`config.mk`:
```
export PLATFORM = ihp-sg13g2
export DESIGN_NAME = fd_freq_monitor
export DESIGN_NICKNAME = d
export VERILOG_FILES = /design/src/rtl/fd_mon_pkg.sv /design/src/rtl/fd_sync_edge.sv /design/src/rtl/fd_freq_monitor.sv
export SDC_FILE = /design/constraint.sdc
export NUM_CORES = 1
export LEC_CHECK = 0
export ABC_CLOCK_PERIOD_IN_PS = 3600
export BUFFER_PORTS_ARGS = -buffer_cell sg13g2_buf_2
export CORE_ASPECT_RATIO = 1.75
export CORE_MARGIN = 25
export CORE_UTILIZATION = 59
export DETAILED_ROUTE_END_ITERATION = 8
export GPL_TIMING_DRIVEN = 0
export MAX_ROUTING_LAYER = Metal4
export PLACE_DENSITY = 0.82
export SLEW_MARGIN = 0
export SYNTH_ARGS = -nofsm -noshare
export SYNTH_HDL_FRONTEND = slang
export SYNTH_SLANG_ARGS = --single-unit
```
`constraint.sdc`:
```
create_clock -name clk -period 3.6 [get_ports clk]
set_clock_uncertainty 0.15 [all_clocks]
set_input_delay 0.36 -clock clk [delete_from_list [all_inputs] [get_ports clk]]
set_output_delay 0.36 -clock clk [all_outputs]
set_load 0.02 [all_outputs]
```
`src/rtl/fd_mon_pkg.sv`:
```
// Shared types and helpers for the frequency monitors.
//   fd_state_e  : measurement FSM states
//   fd_cmp_t    : fast/slow verdict of one window
//   fd_compare  : classify a window count against target +/- tolerance
package fd_mon_pkg;

   typedef enum logic [1:0] {
      IDLE    = 2'd0,
      ARM     = 2'd1,
      MEASURE = 2'd2
   } fd_state_e;

   localparam int FD_CNT_W_DEF = 10;

   typedef struct packed {
      logic fast;
      logic slow;
   } fd_cmp_t;

   // One bit wider than the operands so target+tol and meas+tol never wrap.
   function automatic fd_cmp_t fd_compare(input logic [31:0] meas,
                                          input logic [31:0] target,
                                          input logic [31:0] tol);
      logic [32:0] hi_lim;
      logic [32:0] meas_tol;
      fd_cmp_t     res;
      hi_lim   = {1'b0, target} + {1'b0, tol};
      meas_tol = {1'b0, meas} + {1'b0, tol};
      res.fast = ({1'b0, meas} > hi_lim);
      res.slow = (meas_tol < {1'b0, target});
      return res;
   endfunction

endpackage

```
`src/rtl/fd_sync_edge.sv`:
```
// 2-FF synchronizer followed by a rising-edge detector.
//   clk  : destination clock
//   rst  : synchronous active-high reset
//   din  : asynchronous input
//   rise : one-cycle pulse per synchronized rising edge of din
module fd_sync_edge (
   input  logic clk,
   input  logic rst,
   input  logic din,
   output logic rise
);

   logic sync1;
   logic sync2;
   logic sync3;

   always_ff @(posedge clk) begin
      if (rst) begin
         sync1 <= 1'b0;
         sync2 <= 1'b0;
         sync3 <= 1'b0;
      end else begin
         sync1 <= din;
         sync2 <= sync1;
         sync3 <= sync2;
      end
   end

   assign rise = sync2 & ~sync3;

endmodule

```
`src/rtl/fd_freq_monitor.sv`:
```
// Divided-clock frequency monitor: counts rising edges of div_in over a window
// of WIN_LEN clk cycles, compares against target and tracks lock.
//   clk, rst    : reference clock, synchronous active-high reset
//   en          : measurement enable
//   div_in      : divided clock under test (asynchronous)
//   target      : expected edges per window, sampled at window close
//   meas_cnt    : edge count of last completed window
//   meas_valid  : one-cycle pulse when meas_cnt/fast/slow update
//   fast, slow  : last window above / below tolerance band
//   locked      : LOCK_CNT consecutive in-tolerance windows
//
// state   | meaning
// IDLE    | disabled, counters cleared, meas_cnt held
// ARM     | first window after enable, result discarded while sync pipe fills
// MEASURE | every window close publishes a result
module fd_freq_monitor
   import fd_mon_pkg::*;
#(
   parameter int WIN_LEN  = 256,
   parameter int CNT_W    = FD_CNT_W_DEF,
   parameter int TOL      = 1,
   parameter int LOCK_CNT = 4
) (
   input  logic             clk,
   input  logic             rst,
   input  logic             en,
   input  logic             div_in,
   input  logic [CNT_W-1:0] target,
   output logic [CNT_W-1:0] meas_cnt,
   output logic             meas_valid,
   output logic             fast,
   output logic             slow,
   output logic             locked
);

   localparam int WIN_W   = $clog2(WIN_LEN);
   localparam int MATCH_W = $clog2(LOCK_CNT + 1);
   localparam logic [CNT_W-1:0] CNT_MAX = '1;

   fd_state_e          state;
   logic [WIN_W-1:0]   win_cnt;
   logic [CNT_W-1:0]   edge_cnt;
   logic [MATCH_W-1:0] match_cnt;
   logic               div_rise;
   logic               win_close;
   logic [CNT_W-1:0]   edge_total;
   logic [MATCH_W-1:0] match_next;
   fd_cmp_t            cmp;
   logic               in_tol;

   fd_sync_edge u_sync_edge (
      .clk  (clk),
      .rst  (rst),
      .din  (div_in),
      .rise (div_rise)
   );

   assign win_close = (win_cnt == WIN_W'(WIN_LEN - 1));

   // Includes an edge seen in the current cycle, so a close-cycle edge lands
   // in the closing window.
   assign edge_total = (edge_cnt == CNT_MAX) ? CNT_MAX : edge_cnt + CNT_W'(div_rise);

   assign cmp        = fd_compare(32'(edge_total), 32'(target), 32'(TOL));
   assign in_tol     = ~cmp.fast & ~cmp.slow;
   assign match_next = (match_cnt == MATCH_W'(LOCK_CNT)) ? match_cnt
                                                          : match_cnt + MATCH_W'(1);

   always_ff @(posedge clk) begin
      if (rst) begin
         state      <= IDLE;
         win_cnt    <= '0;
         edge_cnt   <= '0;
         match_cnt  <= '0;
         meas_cnt   <= '0;
         meas_valid <= 1'b0;
         fast       <= 1'b0;
         slow       <= 1'b0;
         locked     <= 1'b0;
      end else begin
         meas_valid <= 1'b0;
         if (!en) begin
            state     <= IDLE;
            win_cnt   <= '0;
            edge_cnt  <= '0;
            match_cnt <= '0;
            fast      <= 1'b0;
            slow      <= 1'b0;
            locked    <= 1'b0;
         end else begin
            case (state)
               IDLE: begin
                  state    <= ARM;
                  win_cnt  <= '0;
                  edge_cnt <= '0;
               end
               ARM, MEASURE: begin
                  if (win_close) begin
                     state    <= MEASURE;
                     win_cnt  <= '0;
                     edge_cnt <= '0;
                     if (state == MEASURE) begin
                        meas_cnt   <= edge_total;
                        fast       <= cmp.fast;
                        slow       <= cmp.slow;
                        meas_valid <= 1'b1;
                        if (in_tol) begin
                           match_cnt <= match_next;
                           locked    <= (match_next == MATCH_W'(LOCK_CNT));
                        end else begin
                           match_cnt <= '0;
                           locked    <= 1'b0;
                        end
                     end
                  end else begin
                     win_cnt  <= win_cnt + WIN_W'(1);
                     edge_cnt <= edge_total;
                  end
               end
               default: state <= IDLE;
            endcase
         end
      end
   end

endmodule

```
## Yosys cells after proc, flatten, opt, wreduce, memory -nomap -nowiden

Index checks and enable logic that the tools add are counted.
W data, S select, Z words.

| word-level totals | value |
|---|---|
| bits in registers | 40 |
| latch bits | 0 |
| memory bits (writable) | 0 |
| ROM bits | 0 |
| input port bits | 14 |
| logic and storage cells | 52 |
| memories kept | 0 |

| operators by class | value |
|---|---|
| $add $sub $neg | 5 |
| $mul | 0 |
| div/mod/pow operators | 0 |
| $lt $le $gt $ge | 2 |
| eq/ne operators | 7 |
| shift operators | 0 |
| muxes and demuxes | 11 |
| bitwise logic cells | 8 |
| reduce and logical (&&, ||, !) cells | 7 |

Operator list:

| operator | count |
|---|---|
| $add A10 B1 Y11 const B | 2 |
| $mux W10 | 2 |
| $pmux W10 S2 | 1 |
| $pmux W8 S2 | 1 |
| $gt A10 B11 Y1 | 1 |
| $lt A11 B10 Y1 | 1 |
| $add A10 B1 Y10 | 1 |
| $eq A10 B10 Y1 const B | 1 |
| $add A8 B1 Y8 const B | 1 |
| $eq A8 B8 Y1 const B | 1 |
| $mux W8 | 1 |
| $eq A3 B3 Y1 const B | 2 |
| $mux W3 | 2 |
| $not A1 Y1 | 6 |
| $pmux W2 S2 | 1 |
| $reduce_and A4 Y1 | 1 |
| $reduce_or A2 Y1 | 2 |
| $reduce_or A4 Y1 | 1 |
| $add A3 B1 Y3 const B | 1 |
| $reduce_and A3 Y1 | 1 |
| $and A1 B1 Y1 | 2 |
| $eq A2 B1 Y1 const B | 1 |
| $eq A2 B2 Y1 const B | 1 |
| $logic_not A2 Y1 | 1 |
| other kinds (4) | 5 |

## Depth between registers and ports, before layout

Gate-level depths: netlist (run 1).

| logic depth | value |
|---|---|
| depth after elaboration | 9 |
| gate-level depth with buffers | 13 |
| gate-level depth less buffers | 9 |

## By module

A second synthesis (run 1) with hierarchy kept.

| unflattened totals | value |
|---|---|
| cell total of the unflattened synthesis | 389 |
| area total of the unflattened synthesis | 5426.2 um2 |

By module, submodules not included:

| module | times used | cells each | area each (um2) | seq. area each (um2) |
|---|---|---|---|---|
| fd_freq_monitor | 1 | 381 | 5228.4 | 1812.6 |
| fd_sync_edge | 1 | 8 | 197.8 | 147.0 |

## Worst setup path before layout (run 1)

No wires, ideal clock.

| timing path | value |
|---|---|
| path type | input to register |
| start | input port target[2] |
| end | register fast |
| setup time | 0.116 ns |
| data arrival time | 1.664 ns |
| setup slack | 1.670 ns |
| stages | 12 |
| buffers on the path | 3 |
| path through | buf_4 -> nand4_1 -> buf_2 -> nor2_1 -> nand3_1 -> o21ai_1 -> o21ai_1 -> nor4_1 -> a221oi_1 -> buf_2 -> o21ai_1 -> and2_1 |

| on the way | value |
|---|---|
| cells in the longest elaborated chain, start to end | 2 |

Ends and longest elaborated chain:

| what | RTL line | text |
|---|---|---|
| from (decl) | fd_freq_monitor.sv:28 | `input logic [CNT_W-1:0] target,` |
| $add A10 B1 Y11 | fd_mon_pkg.sv:27 | `hi_lim = {1'b0, target} + {1'b0, tol};` |
| $gt A10 B11 Y1 | fd_mon_pkg.sv:29 | `res.fast = ({1'b0, meas} > hi_lim);` |
| to (signal assigned) | fd_freq_monitor.sv:104 | `fast <= cmp.fast;` |
| to (decl) | fd_freq_monitor.sv:31 | `output logic fast,` |

No other way between the ends.
A chain may end at the register's enable or synchronous reset.

## Final worst setup path (run 1)

| timing path | value |
|---|---|
| start | register edge_cnt[4] |
| end | register locked |

| on the way | value |
|---|---|
| cells in the longest elaborated chain, start to end | 7 |
| elaborated cells on any way between the ends | 10 |
| classes of those cells | add/sub: 2; order compare: 2; eq/ne: 1; mux: 2; bitwise: 3 |

Ends and longest elaborated chain:

| what | RTL line | text |
|---|---|---|
| from (decl) | fd_freq_monitor.sv:42 | `logic [CNT_W-1:0] edge_cnt;` |
| from (signal assigned) | fd_freq_monitor.sv:117 | `edge_cnt <= edge_total;` |
| $add A10 B1 Y10 / $eq A10 B10 Y1 (equally long branches) | fd_freq_monitor.sv:62 | `assign edge_total = (edge_cnt == CNT_MAX) ? CNT_MAX : edge_cnt + CNT_W'(div_rise);` |
| $mux W10 (*) | fd_freq_monitor.sv:62 |  |
| $add A10 B1 Y11 | fd_mon_pkg.sv:28 | `meas_tol = {1'b0, meas} + {1'b0, tol};` |
| $lt A11 B10 Y1 | fd_mon_pkg.sv:30 | `res.slow = (meas_tol < {1'b0, target});` |
| $not A1 Y1 | fd_freq_monitor.sv:65 | `assign in_tol = ~cmp.fast & ~cmp.slow;` |
| $and A1 B1 Y1 (*) | fd_freq_monitor.sv:65 |  |
| $mux W1 (*) | fd_freq_monitor.sv:107 | `if (in_tol) begin` |
| to (signal assigned) | fd_freq_monitor.sv:109 | `locked <= (match_next == MATCH_W'(LOCK_CNT));` |
| to (decl) | fd_freq_monitor.sv:33 | `output logic locked` |

Mark *: on every way between the ends. The rest lies on a longest branch, timed or not.

==> results.md, run 1 <==
- The flow ran to the end, and the final reports show no timing, DRC or antenna violations.
- The die area is 22800 sq um.
- The top fanout value on the critical path is 8.
- The DRC violation total after the first TritonRoute iteration is 274.
- The cell type with the largest total area after synthesis is dfrbpq_1.
- Dividing the detail-routed via count by the number of cells gives 6.44.
- Derived from the worst setup path, the maximum achievable clock frequency is 383 MHz.
- The floorplan row count is 34.
- The worst-case setup margin in the final layout is 0.990 ns.
- The fraction of power consumed by combinational cells is 6.9%.
- Global routing consumed, over all layers together, 10.5% of the routing resources.
- The most utilized layer in the global route result is Metal2.
- The routing usage on Metal2 is 23.1%.
- The area of the mapped netlist is 5860 sq um.
- The worst min-delay path class is flip-flop to flip-flop.
- Counting flops and latches in the post-synthesis netlist gives 40.
- The total via count after detailed routing is 3467.
- Port buffering added 18 buffers.
- The worst setup path is launched from a flip-flop.
- The number of buffers added by the clock tree synthesis step is 9.
- The via count of the first global-routing pass is 3182.
- Yosys attributes the largest share of cell area to dfrbpq_1, a21oi_1, o21ai_1.
- The slew at the pin with the worst max-slew slack is 0.287 ns.
- The clock period could shrink to 2.61 ns.
- IR analysis of the VDD net gives a maximum drop of 1.94 mV.
- The worst register-to-register path has a setup slack of 0.99 ns.
- The fraction of final layout cells sized beyond drive strength 1 is 11.0%.
- In the finished design, the share of the clock period the worst path needs comes to 72.5%.
- TritonCTS built the clock tree.
- The average cell area after synthesis is 13.1 sq um.
- Clock-pin slew was measured on the worst setup and hold paths at 0.04 ns.
- The max-slew headroom at the worst pin is 88.5%.
- In this run the power density over the cells is 128 nW/um^2.
- After detailed routing, the number of remaining DRC violations is 0.
- The critical path class is flip-flop to flip-flop.
- The hold violation total from the final report came to 0.
- The sequential cells in the finished layout cover a total of 1960 sq um.
- Hold is met by 0.138 ns.
- After legalization and detailed placement, the total HPWL measured 10000 microns.
- The number of max-fanout violations in the final report was 0.
- For this block, wires on Metal2 add up to 7110 microns.
- The average routed wire per standard cell is 22.6 microns.
- The net count of the finished layout is 554.
- For this run, global-route usage on Metal4 was measured as 0.263%.
- The layout has 521 filler cells.
- The instance count of the mapped netlist is 448.
- The multi-input combinational cells in the finished layout cover a total of 3330 sq um.
- The worst reg2reg path endpoint is locked.
- The startpoint identified for the worst register-to-register timing path is edge_cnt[4].
- Relative to the synthesized area, the layout overhead comes to 12.8%.
- For this run, the number of Yosys warnings is 1.
- The critical path's slowest cell is nor4_2.
- The Metal3 track demand over resource is 8.59%.
- The leakage dissipation is 209 nW.
- After synthesis, the largest area contributor takes up 33.5% of total cell area.
- For this run, the detailed router's first-pass iteration total came to 4.
- Synthesis instantiated 36 different standard cells from the library.
- For this design, the CTS-stage hold fixing added 0 buffers.
- The endpoint type of the worst setup path is a flip-flop.
- The count of boundary I/O pins is 28.
- The critical path data required time is 3.54 ns.
- The buffers inserted during post-CTS setup optimization is 0.
- The count of H-tree levels built during CTS is 3.
- The destination of the worst hold path is u_sync_edge.sync2.
- The dominant synthesized flop cell is dfrbpq_1.
- The number of maximum-capacitance constraint violations is 0.
- The post-route setup TNS is 0 ns.
- Of the synthesized area, sequential elements account for 33.5%.
- Setup repair after global routing left no endpoint under its margin.
- The pre-CTS setup slack is 1.04 ns.
- The maximum clock insertion buffer count is 2.
- The sequential power share is 71.0%.
- In this run the clock root is driven by a buf_4.
- The switching share of power is 15.7%.
- The number of diodes added for antenna fixing is 0.
- Counting instances in the post-synthesis netlist gives the leading cell types as nor2_1, a21oi_1, o21ai_1.
- The die is 125 microns wide.
- The Metal3 wire length is 4090 microns.
- The first global-routing pass estimated 19600 microns of wire.
- The switching power is 133 uW.
- For this block, the routed nets add up to 12200 microns of wire.
- Yosys instantiated no cell more often than nor2_1.
- Data arrives at the worst endpoint at 2.55 ns.
- The clock latency on the worst-skew pair is 0.22 ns.
- Traced cell by cell, the critical path runs through buf_16, buf_1, nand3_1, nor4_2, a22oi_1, buf_4, buf_1, nand2_2, a21o_1, nand4_1, a221oi_1, buf_2, nand4_1, o21ai_1.
- Once the floorplan was initialized, standard cells occupied 61.3% of the core.
- The number of tap cells added at floorplan is 0.
- The number of antenna violations at the first check in global routing is 0.
- The die extent in y is 182 microns.
- The global placement routability congestion is 0.598.
- Along the worst hold path, the cell count comes to 1.
- The largest net degree at the start of global routing is 9.
- The portion of total power attributed to the clock network is 22.1%.
- The clock drives 40 sinks.
- On the worst path, the slowest cell contributes a delay of 0.31 ns.
- In the detailed route, the total length drawn on Metal4 is 964 microns.
- The count of antenna-violating nets left after detailed routing is 0.
- The number of failing setup endpoints in the final timing report is 0.
- Once the clock tree was built, the resizer swapped 0 gates to a different size.
- The area of the core is 9560 sq um.
- The internal portion of total power is 715 uW.
- The number of slew-limit violations in the final report is 0.
- The count of cells along the worst register-to-register path is 14.
- The total grt overflow is 0.
- In this run the most critical hold path is launched from u_sync_edge.sync1.
==> area by class of cell <==
cell class	count	area share, %
multi-input combinational	346	50.4
sequential	40	29.7
buffer	43	7.00
timing repair buffer	42	5.11
tie	40	4.39
clock buffer	9	1.98
inverter	18	1.48
==> layout by cell type (no fill, tap or decap), types with 18 or more instances in the layout <==
cell,n
a21oi_1,43
nor3_1,28
tiehi,40
a22oi_1,20
nand3_1,21
buf_2,32
nor2_1,46
inv_1,18
nand2_1,40
dfrbpq_1,40
o21ai_1,42
buf_1,45
==> worst max path at each step <==
stage	endpoint	from	slack, ns	cells past startpoint
final	locked	edge_cnt[4]	0.99	14
after global routing	match_cnt[2]	edge_cnt[4]	0.74	14
after CTS	locked	edge_cnt[4]	1.02	14
after detailed placement	locked	edge_cnt[4]	1.04	14
after global placement	locked	target[0]	1.33	11
after floorplan	fast	target[2]	1.67	12
==> kinds of logic after synthesis <==
kind of cell    count (synthesis)  synth area share [%]
compound gates                120                  20.3
mux                             2                 0.620
flops                          40                  33.5
simple gates                  210                  32.4
xor+xnor                       14                  3.47
buf+inv                        61                  9.57
other cells                     1                 0.124
==> metrics by stage <==
step | power, mW | instances | util, % | cell area (sq um)
3_3_place_gp | 0.662 | 505 | 65.9 | 6300
6_report | 0.848 | 538 | 69.1 | 6610
4_1_cts | 0.850 | 538 | 69.1 | 6610
3_5_place_dp | 0.667 | 529 | 67.7 | 6480
5_1_grt | 0.873 | 538 | 69.1 | 6610
2_1_floorplan | 0.652 | 487 | - | 6140
==> layer usage <==
metal | vias to the layer above | part of all wire (%)
Metal3 | 178 | 34
Metal2 | 1551 | 58
Metal5 | - | 0
Metal4 | 0 | 7.9
Metal1 | 1738 | -
==> sequential cells by signal (all words and copies together), names as in the netlist <==
signal / flops
win_cnt: 8
u_sync_edge.sync1: 1
meas_cnt: 10
state: 2
edge_cnt: 10
locked: 1
u_sync_edge.sync3: 1
u_sync_edge.sync2: 1
slow: 1
fast: 1
meas_valid: 1
match_cnt: 3
==> power groups by stage <==
stage	Sequential (mW)	Clock [mW]	Combinational (mW)
floorplan	0.610	0	0.0419
global placement	0.610	0	0.0520
detailed placement	0.610	0	0.0569
CTS	0.603	0.191	0.0571
global route	0.602	0.206	0.0656
finish	0.603	0.187	0.0584
==> worst max-delay path: cells and delay by family (launching register included) <==
family          cells  cell delay (ns)
simple gates        5             0.83
flops               1             0.23
compound gates      4             0.59
buf+inv             5             0.69
Power figures use the tool's default switching activity.
==> run 2, diff against run 1 <==
--- a/config.mk
+++ b/config.mk
@@ -5,7 +5,8 @@
 export SDC_FILE = /design/constraint.sdc
 export NUM_CORES = 1
 export LEC_CHECK = 0
-export ABC_CLOCK_PERIOD_IN_PS = 3600
+export ABC_AREA = 1
+export ABC_CLOCK_PERIOD_IN_PS = 2500
 export BUFFER_PORTS_ARGS = -buffer_cell sg13g2_buf_2
 export CORE_ASPECT_RATIO = 1.75
 export CORE_MARGIN = 25
@@ -13,7 +14,7 @@
 export DETAILED_ROUTE_END_ITERATION = 8
 export GPL_TIMING_DRIVEN = 0
 export MAX_ROUTING_LAYER = Metal4
-export PLACE_DENSITY = 0.82
+export PLACE_DENSITY = 0.83
 export SLEW_MARGIN = 0
 export SYNTH_ARGS = -nofsm -noshare
 export SYNTH_HDL_FRONTEND = slang
==> constraint.sdc (replaced) <==
create_clock -name clk -period 2.5 [get_ports clk]
set_clock_uncertainty 0.15 [all_clocks]
set_input_delay 0.25 -clock clk [delete_from_list [all_inputs] [get_ports clk]]
set_output_delay 0.25 -clock clk [all_outputs]
set_load 0.02 [all_outputs]
==> results.md, run 2 <==
- The flow ran to the end, and the final reports show no timing, DRC or antenna violations.
- The instance count of the mapped netlist is 346.
- In this run the standard cell core region covers 7460 sq um.
- Setup repair after global routing left no endpoint under its margin.
- The Metal3 wire length is 2740 microns.
- The maximum achievable frequency is 445 MHz.
- The area of the mapped netlist is 4560 sq um.
- The top fanout value on the critical path is 8.
- The clock latency on the worst-skew pair is 0.23 ns.
- For this block, the routed nets add up to 7930 microns of wire.
- The path class of the tightest hold or removal check is primary input to flip-flop.
- The routing usage on Metal2 is 17.5%.
- The share of the clock period used by the worst path after layout is 89.9%.
- The congestion estimate from routability-driven global placement came to 0.578.
- The net total in the final layout is 446.
- The area fraction of the dominant cell type after synthesis is 42.9%.
- The leakage dissipation is 155 nW.
- Of the cells placed in the final design, the portion with a size suffix greater than 1 is 14.9%.
- The clock drives 40 sinks.
- The number of buffers added on ports is 27.
- The power density relative to cell area is 225 nW/um^2.
- For this run, global-route usage on Metal4 was measured as 0.402%.
- Clock-pin slew was measured on the worst setup and hold paths at 0.04 ns.
- The number of antenna violations at the first check in global routing was 0.
- In this run the vertical extent of the chip is 166 microns.
- The detailed placement HPWL is 6340 microns.
- The tightest hold path in the finished design has a slack of 0.0286 ns.
- The post-detailed-route via-to-cell ratio is 5.38.
- The total routed wire length on the Metal2 layer is 4710 microns.
- The endpoint type of the worst setup path is a flip-flop.
- The starting density of the core is 61.2%.
- STA classifies the critical path startpoint as a flip-flop.
- The global-route wire length before repair is 13400 microns.
- The dominant synthesized flop cell is dfrbpq_1.
- The critical path class is flip-flop to flip-flop.
- The sequential fraction of the synthesis area is 42.9%.
- For this run, the detailed router's first-pass iteration total came to 4.
- The routed design could run at a clock period as short as 2.25 ns.
- Global routing consumed, on the Metal3 layer, 7.56% of the routing resources.
- For this block, the initial DRC count from the detailed router was 113.
- The floorplan row count is 30.
- The number of tap cells added at floorplan is 0.
- The count of antenna-violating nets left after detailed routing is 0.
- The data arrival time at the worst-slack endpoint is 2.19 ns.
- The chip width is 116 microns.
- By count the netlist is led by nand2_1, inv_1, nor2_1.
- Summed over all instances, the cell type with the most area after synthesis is dfrbpq_1.
- The global-route usage over all layers is 8.41%.
- Across all layers, the routed design uses 2312 vias.
- IR analysis of the VDD net gives a maximum drop of 3.23 mV.
- nand2_1 is the most common cell in the netlist.
- The number of distinct standard cells referenced by the synthesized netlist is 28.
- Max-cap violations in this run came to 0.
- In the routed design, unresolved DRC markers number 0.
- The hold violation total from the final report was 0.
- After global routing the overflow that remains totals 0.
- No sink is reached through more buffers than the 2 on the longest clock path.
- The max-slew headroom at the worst pin is 86.7%.
- The number of diodes added for antenna fixing is 0.
- Setup violations remaining at the end of the flow were counted as 0.
- By area the synthesized netlist is led by dfrbpq_1, nand2_1, nor2_1.
- The number of slew-limit violations in the final report is 0.
- The global routing stage identified its most utilized layer as Metal2.
- The via count of the first global-routing pass came to 2344.
- The die area is 19400 sq um.
- The count of H-tree levels built during CTS is 3.
- The library cell used most frequently in the layout, excluding fill and tap cells, is nand2_1.
- The number of max-fanout violations in the final report was 0.
- Setup total negative slack on the finished layout was measured at 0 ns.
- After detailed routing, the average wire length per cell comes to 18.5 microns.
- STA puts the critical path data required time at 2.45 ns.
- The TritonCTS clock tree is done.
- Compared with the post-synthesis result, the final layout area differs by 16.1%.
- The cell sitting at the root of the clock tree is a buf_4.
- TritonCTS created 9 clock buffers.
- The slew at the pin with the worst max-slew slack is 0.334 ns.
- For this design the top-level I/O count stands at 28.
- The largest registers in the layout are edge_cnt: 10 flops, meas_cnt: 10 flops, win_cnt: 8 flops.
- A synthesized cell averages 13.2 sq um.
- For this run, the number of Yosys warnings is 1.
- The number of synthesized register bits is 40.
- The sum of Metal4 wire segment lengths after detailed routing is 488 microns.
- The largest net degree at the start of global routing is 9.
- The top cell types in the final layout, fill and taps aside, are nand2_1, inv_1, nor2_1, dfrbpq_1, tiehi.
-- run 2: changes by cell type after synthesis, sizes merged, moves of 9 or more --
cell	previous run	this run
buf	43	4
nand2	43	79
inv	18	52
nor3	29	3
o21ai	42	18
a21oi	44	30
and2	12	1
nand4	11	2
or2	9	0
-- run 2: area by class of cell --
| type | count | area (sq um) |
|---|---|---|
| multi-input combinational | 249 | 2270 |
| fill | 382 | 2160 |
| sequential | 40 | 1960 |
| timing repair buffer | 36 | 312 |
| inverter | 52 | 292 |
| tie | 40 | 290 |
| clock buffer | 9 | 131 |
| buffer | 4 | 43.5 |
-- run 2: report_power, final --
group	switching, mW	internal, mW	total, mW
Sequential	0.00150	0.867	0.869
Combinational	0.0352	0.0188	0.0540
Clock	0.139	0.132	0.271
-- run 2: path summary, 6_finish.rpt --
path / slack [ns] / startpoint / end / cells past startpoint
min reg2reg: 0.11 / u_sync_edge.sync1 / u_sync_edge.sync2 / 1
min: 0.03 / div_in / u_sync_edge.sync1 / 2
max reg2reg: 0.25 / edge_cnt[0] / locked / 18
max: 0.25 / edge_cnt[0] / locked / 18
-- run 2: through the flow --
step                      total power, mW  area, sq um  instances  util [%]  worst slack, ns
after floorplan                     0.914         4850        385         -            0.657
after global placement              0.929         5090        412      68.3            0.407
after detailed placement            0.932         5140        419      69.0            0.204
after CTS                            1.20         5270        428      70.7            0.184
after global routing                 1.23         5300        430      71.1           0.0428
final                                1.19         5300        430      71.1            0.253
-- run 2: timing repair --
item / CTS / global route
setup buffers: 0 / 2
endpoints found under the setup margin: 0 / 6
gates resized for setup: 0 / 3
hold buffers: 0 / 0
-- run 2: cells by family (layout without fill, tap and decap cells) --
logic type	after synthesis	after routing	share of synthesized area, %
AOI/OAI and AO/OA	66	66	14.3
and+or+nand+nor	166	166	29.8
buffers and inverters	56	101	7.36
other	1	40	0.159
xor gates and xnor gates	17	17	5.41
DFF	40	40	42.9
-- run 2: metal layers --
| metal | part of all wire, % | vias to the layer above |
|---|---|---|
| Metal5 | 0 | - |
| Metal4 | 6.2 | 0 |
| Metal3 | 34 | 64 |
| Metal2 | 59 | 979 |
| Metal1 | - | 1269 |
-- run 2: critical path, stage by stage (launching register included) --
cell	delay, ns
dfrbpq_1	0.23
nand2_2	0.09
nor2_2	0.07
nand3_1	0.09
buf_4	0.10
buf_2	0.12
nand2_2	0.10
nand3_1	0.18
nor3_2	0.10
nand3_1	0.16
nand2b_2	0.17
xnor2_1	0.13
a21oi_2	0.08
nand2_2	0.06
nand2_2	0.03
nand2_2	0.04
nand2_2	0.06
nand3_1	0.08
a21oi_1	0.08
==> run 3, diff against run 2 <==
--- a/config.mk
+++ b/config.mk
@@ -6,15 +6,15 @@
 export NUM_CORES = 1
 export LEC_CHECK = 0
 export ABC_AREA = 1
-export ABC_CLOCK_PERIOD_IN_PS = 2500
+export ABC_CLOCK_PERIOD_IN_PS = 2000
 export BUFFER_PORTS_ARGS = -buffer_cell sg13g2_buf_2
 export CORE_ASPECT_RATIO = 1.75
 export CORE_MARGIN = 25
-export CORE_UTILIZATION = 59
+export CORE_UTILIZATION = 53
 export DETAILED_ROUTE_END_ITERATION = 8
 export GPL_TIMING_DRIVEN = 0
 export MAX_ROUTING_LAYER = Metal4
-export PLACE_DENSITY = 0.83
+export PLACE_DENSITY = 0.79
 export SLEW_MARGIN = 0
 export SYNTH_ARGS = -nofsm -noshare
 export SYNTH_HDL_FRONTEND = slang
==> constraint.sdc (replaced) <==
create_clock -name clk -period 2 [get_ports clk]
set_clock_uncertainty 0.15 [all_clocks]
set_input_delay 0.2 -clock clk [delete_from_list [all_inputs] [get_ports clk]]
set_output_delay 0.2 -clock clk [all_outputs]
set_load 0.02 [all_outputs]
==> results.md, run 3 (synthesis results as in run 2) <==
- The internal portion of total power is 1.28 mW.
- The floorplan row count is 32.
- The number of slew-limit violations in the final report is 0.
- Dividing the detail-routed via count by the number of cells gives 5.41.
- CTS placed an instance of buf_4 at the clock tree root.
- The average routed wire per standard cell is 19.9 microns.
- The clock transition at the registers of the reported paths is 0.04 ns.
- The total grt overflow is 0.
- The checks that failed: negative setup slack.
- Global routing used 8.74% of the available tracks.
- The cell area reported after detailed placement is 5140 sq um.
- STA classifies the critical path startpoint as a flip-flop.
- For this run, the top clock speed supported by timing is 495 MHz.
- Input and output buffers added on the ports amount to 27.
- Pin placement for this block handled 28 I/O pins.
- The largest registers in the layout are edge_cnt: 10 flops, meas_cnt: 10 flops, win_cnt: 8 flops.
- The largest net degree at the start of global routing is 9.
- The hold violation total from the final report was 0.
- The global-route wire length before repair is 14100 microns.
- The fraction of power consumed by combinational cells is 5.0%.
- The detailed placement HPWL is 6570 microns.
- The switching share of power is 15.3%.
- After floorplanning, the core was sized to cover 8420 sq um.
- The TritonCTS clock tree is done.
- The number of buffers added by the clock tree synthesis step is 9.
- The via count of the first global-routing pass came to 2342.
- The number of antenna diodes in the final layout is 0.
- The count of nets left with antenna violations once routing finished came out at 0.
- The worst-case setup margin in the final layout is -0.0218 ns.
- The fraction of final layout cells sized beyond drive strength 1 is 24.7%.
- The die is 173 microns tall.
- STA puts the critical path data arrival time at 1.97 ns.
- The chip width is 120 microns.
- The critical path class is flip-flop to flip-flop.
- On the final layout, the worst hold slack is 0.127 ns.
- For this block, the initial DRC count from the detailed router was 185.
- The signed area change from the synthesized netlist to the final layout is 27.6%.
- The total via count after detailed routing is 2544.
- Sequential cells burn 72.1% of the power.
- The worst setup path is captured at a flip-flop.
- For this configuration, the core starts out at a cell density of 54.2%.
- The die area is 20800 sq um.
- The portion of total power attributed to the clock network is 22.9%.
- Leaving out fill and tap cells, the most frequent cells in the layout are nand2_1, inv_1, tiehi, buf_1, nor2_1.
- The first TritonRoute pass finished after 4 iterations.
- The leading cell type in the layout, fill and taps excluded is nand2_1.
- The leakage dissipation is 188 nW.
- The share of the clock period used by the worst path after layout is 101%.
- The cell area after layout is 5820 sq um.
- The number of maximum-capacitance constraint violations is 0.
- The clock sink count is 40.
- Across the VDD grid, the largest voltage drop is 2.76 mV.
- Setup repair after global routing could not meet its margin everywhere.
- STA puts the critical path data required time at 1.95 ns.
- The setup slack of the worst register-to-register path is -0.02 ns.
- The power density relative to cell area is 259 nW/um^2.
- The top fanout value on the critical path is 5.
- The H-tree was split into 3 levels.
- The clock passes through at most 2 buffers.
- Headroom to the max-slew limit came out at 87.8%.
- The post-layout minimum cycle time is 2.02 ns.
- The total power of the final layout is 1.51 mW.
- At the end of routability-driven placement, the weighted congestion stood at 0.591.
- At the pin with the least slew margin, the transition time is 0.305 ns.
- The switching power is 231 uW.
- After the last flow step, the layout net total stands at 486.
- Setup violations remaining at the end of the flow were counted as 4.
- The number of antenna violations at the first check in global routing came to 0.
- The number of tap cells added at floorplan is 0.
- The clock latency on the worst-skew pair is 0.23 ns.
- The number of fill cells in the layout is 450.
- Wires add up to 9370 microns.
- The worst hold path belongs to the class flip-flop to flip-flop.
- The residual DRC count is 0.
- The flow ran to the end, but the final reports show violations.
- The number of max-fanout violations in the final report is 0.
[run 3: changes by cell type in the layout (fill, tap and decap cells not counted), moves of 9 or more]
cell	before	now
dfrbpq_2	0	13
nor2_1	44	35
nand2_1	68	52
dfrbpq_1	40	27
buf_1	10	39
nand2_2	11	27
nor2_2	5	14
[run 3: what timing repair did]
action                     CTS  global route
setup buffers               22            18
pin swaps                   14            25
hold buffers                 3             0
hold endpoints to repair     3             0
setup endpoints to repair   16            16
resized for setup           25            38
[run 3: worst paths after layout]
kind                                   startpoint           endpoint  depth (start not counted)
worst max-delay path            u_sync_edge.sync3               slow                         23
worst min-delay path            u_sync_edge.sync1  u_sync_edge.sync2                          1
worst max register to register  u_sync_edge.sync3               slow                         23
worst min register to register  u_sync_edge.sync1  u_sync_edge.sync2                          1
[run 3: per-stage QoR]
stage                     utilization [%]  setup slack, ns  cells  setup TNS (ns)
after floorplan                         -            0.157    385               0
after global placement               60.5           -0.143    412          -0.724
after detailed placement             61.1           -0.336    419           -3.36
after CTS                            66.2          -0.0366    453          -0.109
after global routing                 69.1           -0.208    470          -0.956
final                                69.1          -0.0218    470         -0.0686
[run 3: final cells by class]
cell class | instances | area, sq um | area share (%)
tie | 40 | 290 | 4.99
multi-input combinational | 249 | 2370 | 40.8
sequential | 40 | 1980 | 34.1
buffer | 4 | 52.6 | 0.904
inverter | 52 | 303 | 5.21
clock buffer | 9 | 131 | 2.24
timing repair buffer | 76 | 688 | 11.8
[run 3: power groups by stage]
stage	Combinational (mW)	Sequential (mW)	Clock (mW)
after floorplan	0.0435	1.10	0
after global placement	0.0631	1.10	0
after detailed placement	0.0669	1.10	0
after CTS	0.0714	1.09	0.358
after global routing	0.0841	1.09	0.395
final	0.0756	1.09	0.346
[run 3: critical path: stages, from the launching register on]
cell	delay, ns
dfrbpq_1	0.18
inv_2	0.03
buf_1	0.06
buf_1	0.06
nand3_1	0.07
nand2b_1	0.05
nand2b_1	0.10
nand2_2	0.08
nand3_1	0.14
nor3_2	0.10
nand3_1	0.15
buf_2	0.12
nand2_2	0.04
nor2_2	0.04
nor2_2	0.05
nand2_2	0.06
nand2_2	0.03
nand2_2	0.04
nand2_2	0.04
nand2_2	0.04
nand2_2	0.03
nand2_2	0.07
buf_2	0.09
a21oi_2	0.05
[run 3: per-layer routing]
metal / vias to the layer above / routed length [microns] / GRT usage [%]
Metal3: 105 / 3000 / 7.33
Metal5: - / 0 / -
Metal4: 0 / 635 / 0.255
Metal1: 1349 / - / -
Metal2: 1090 / 5740 / 19.1
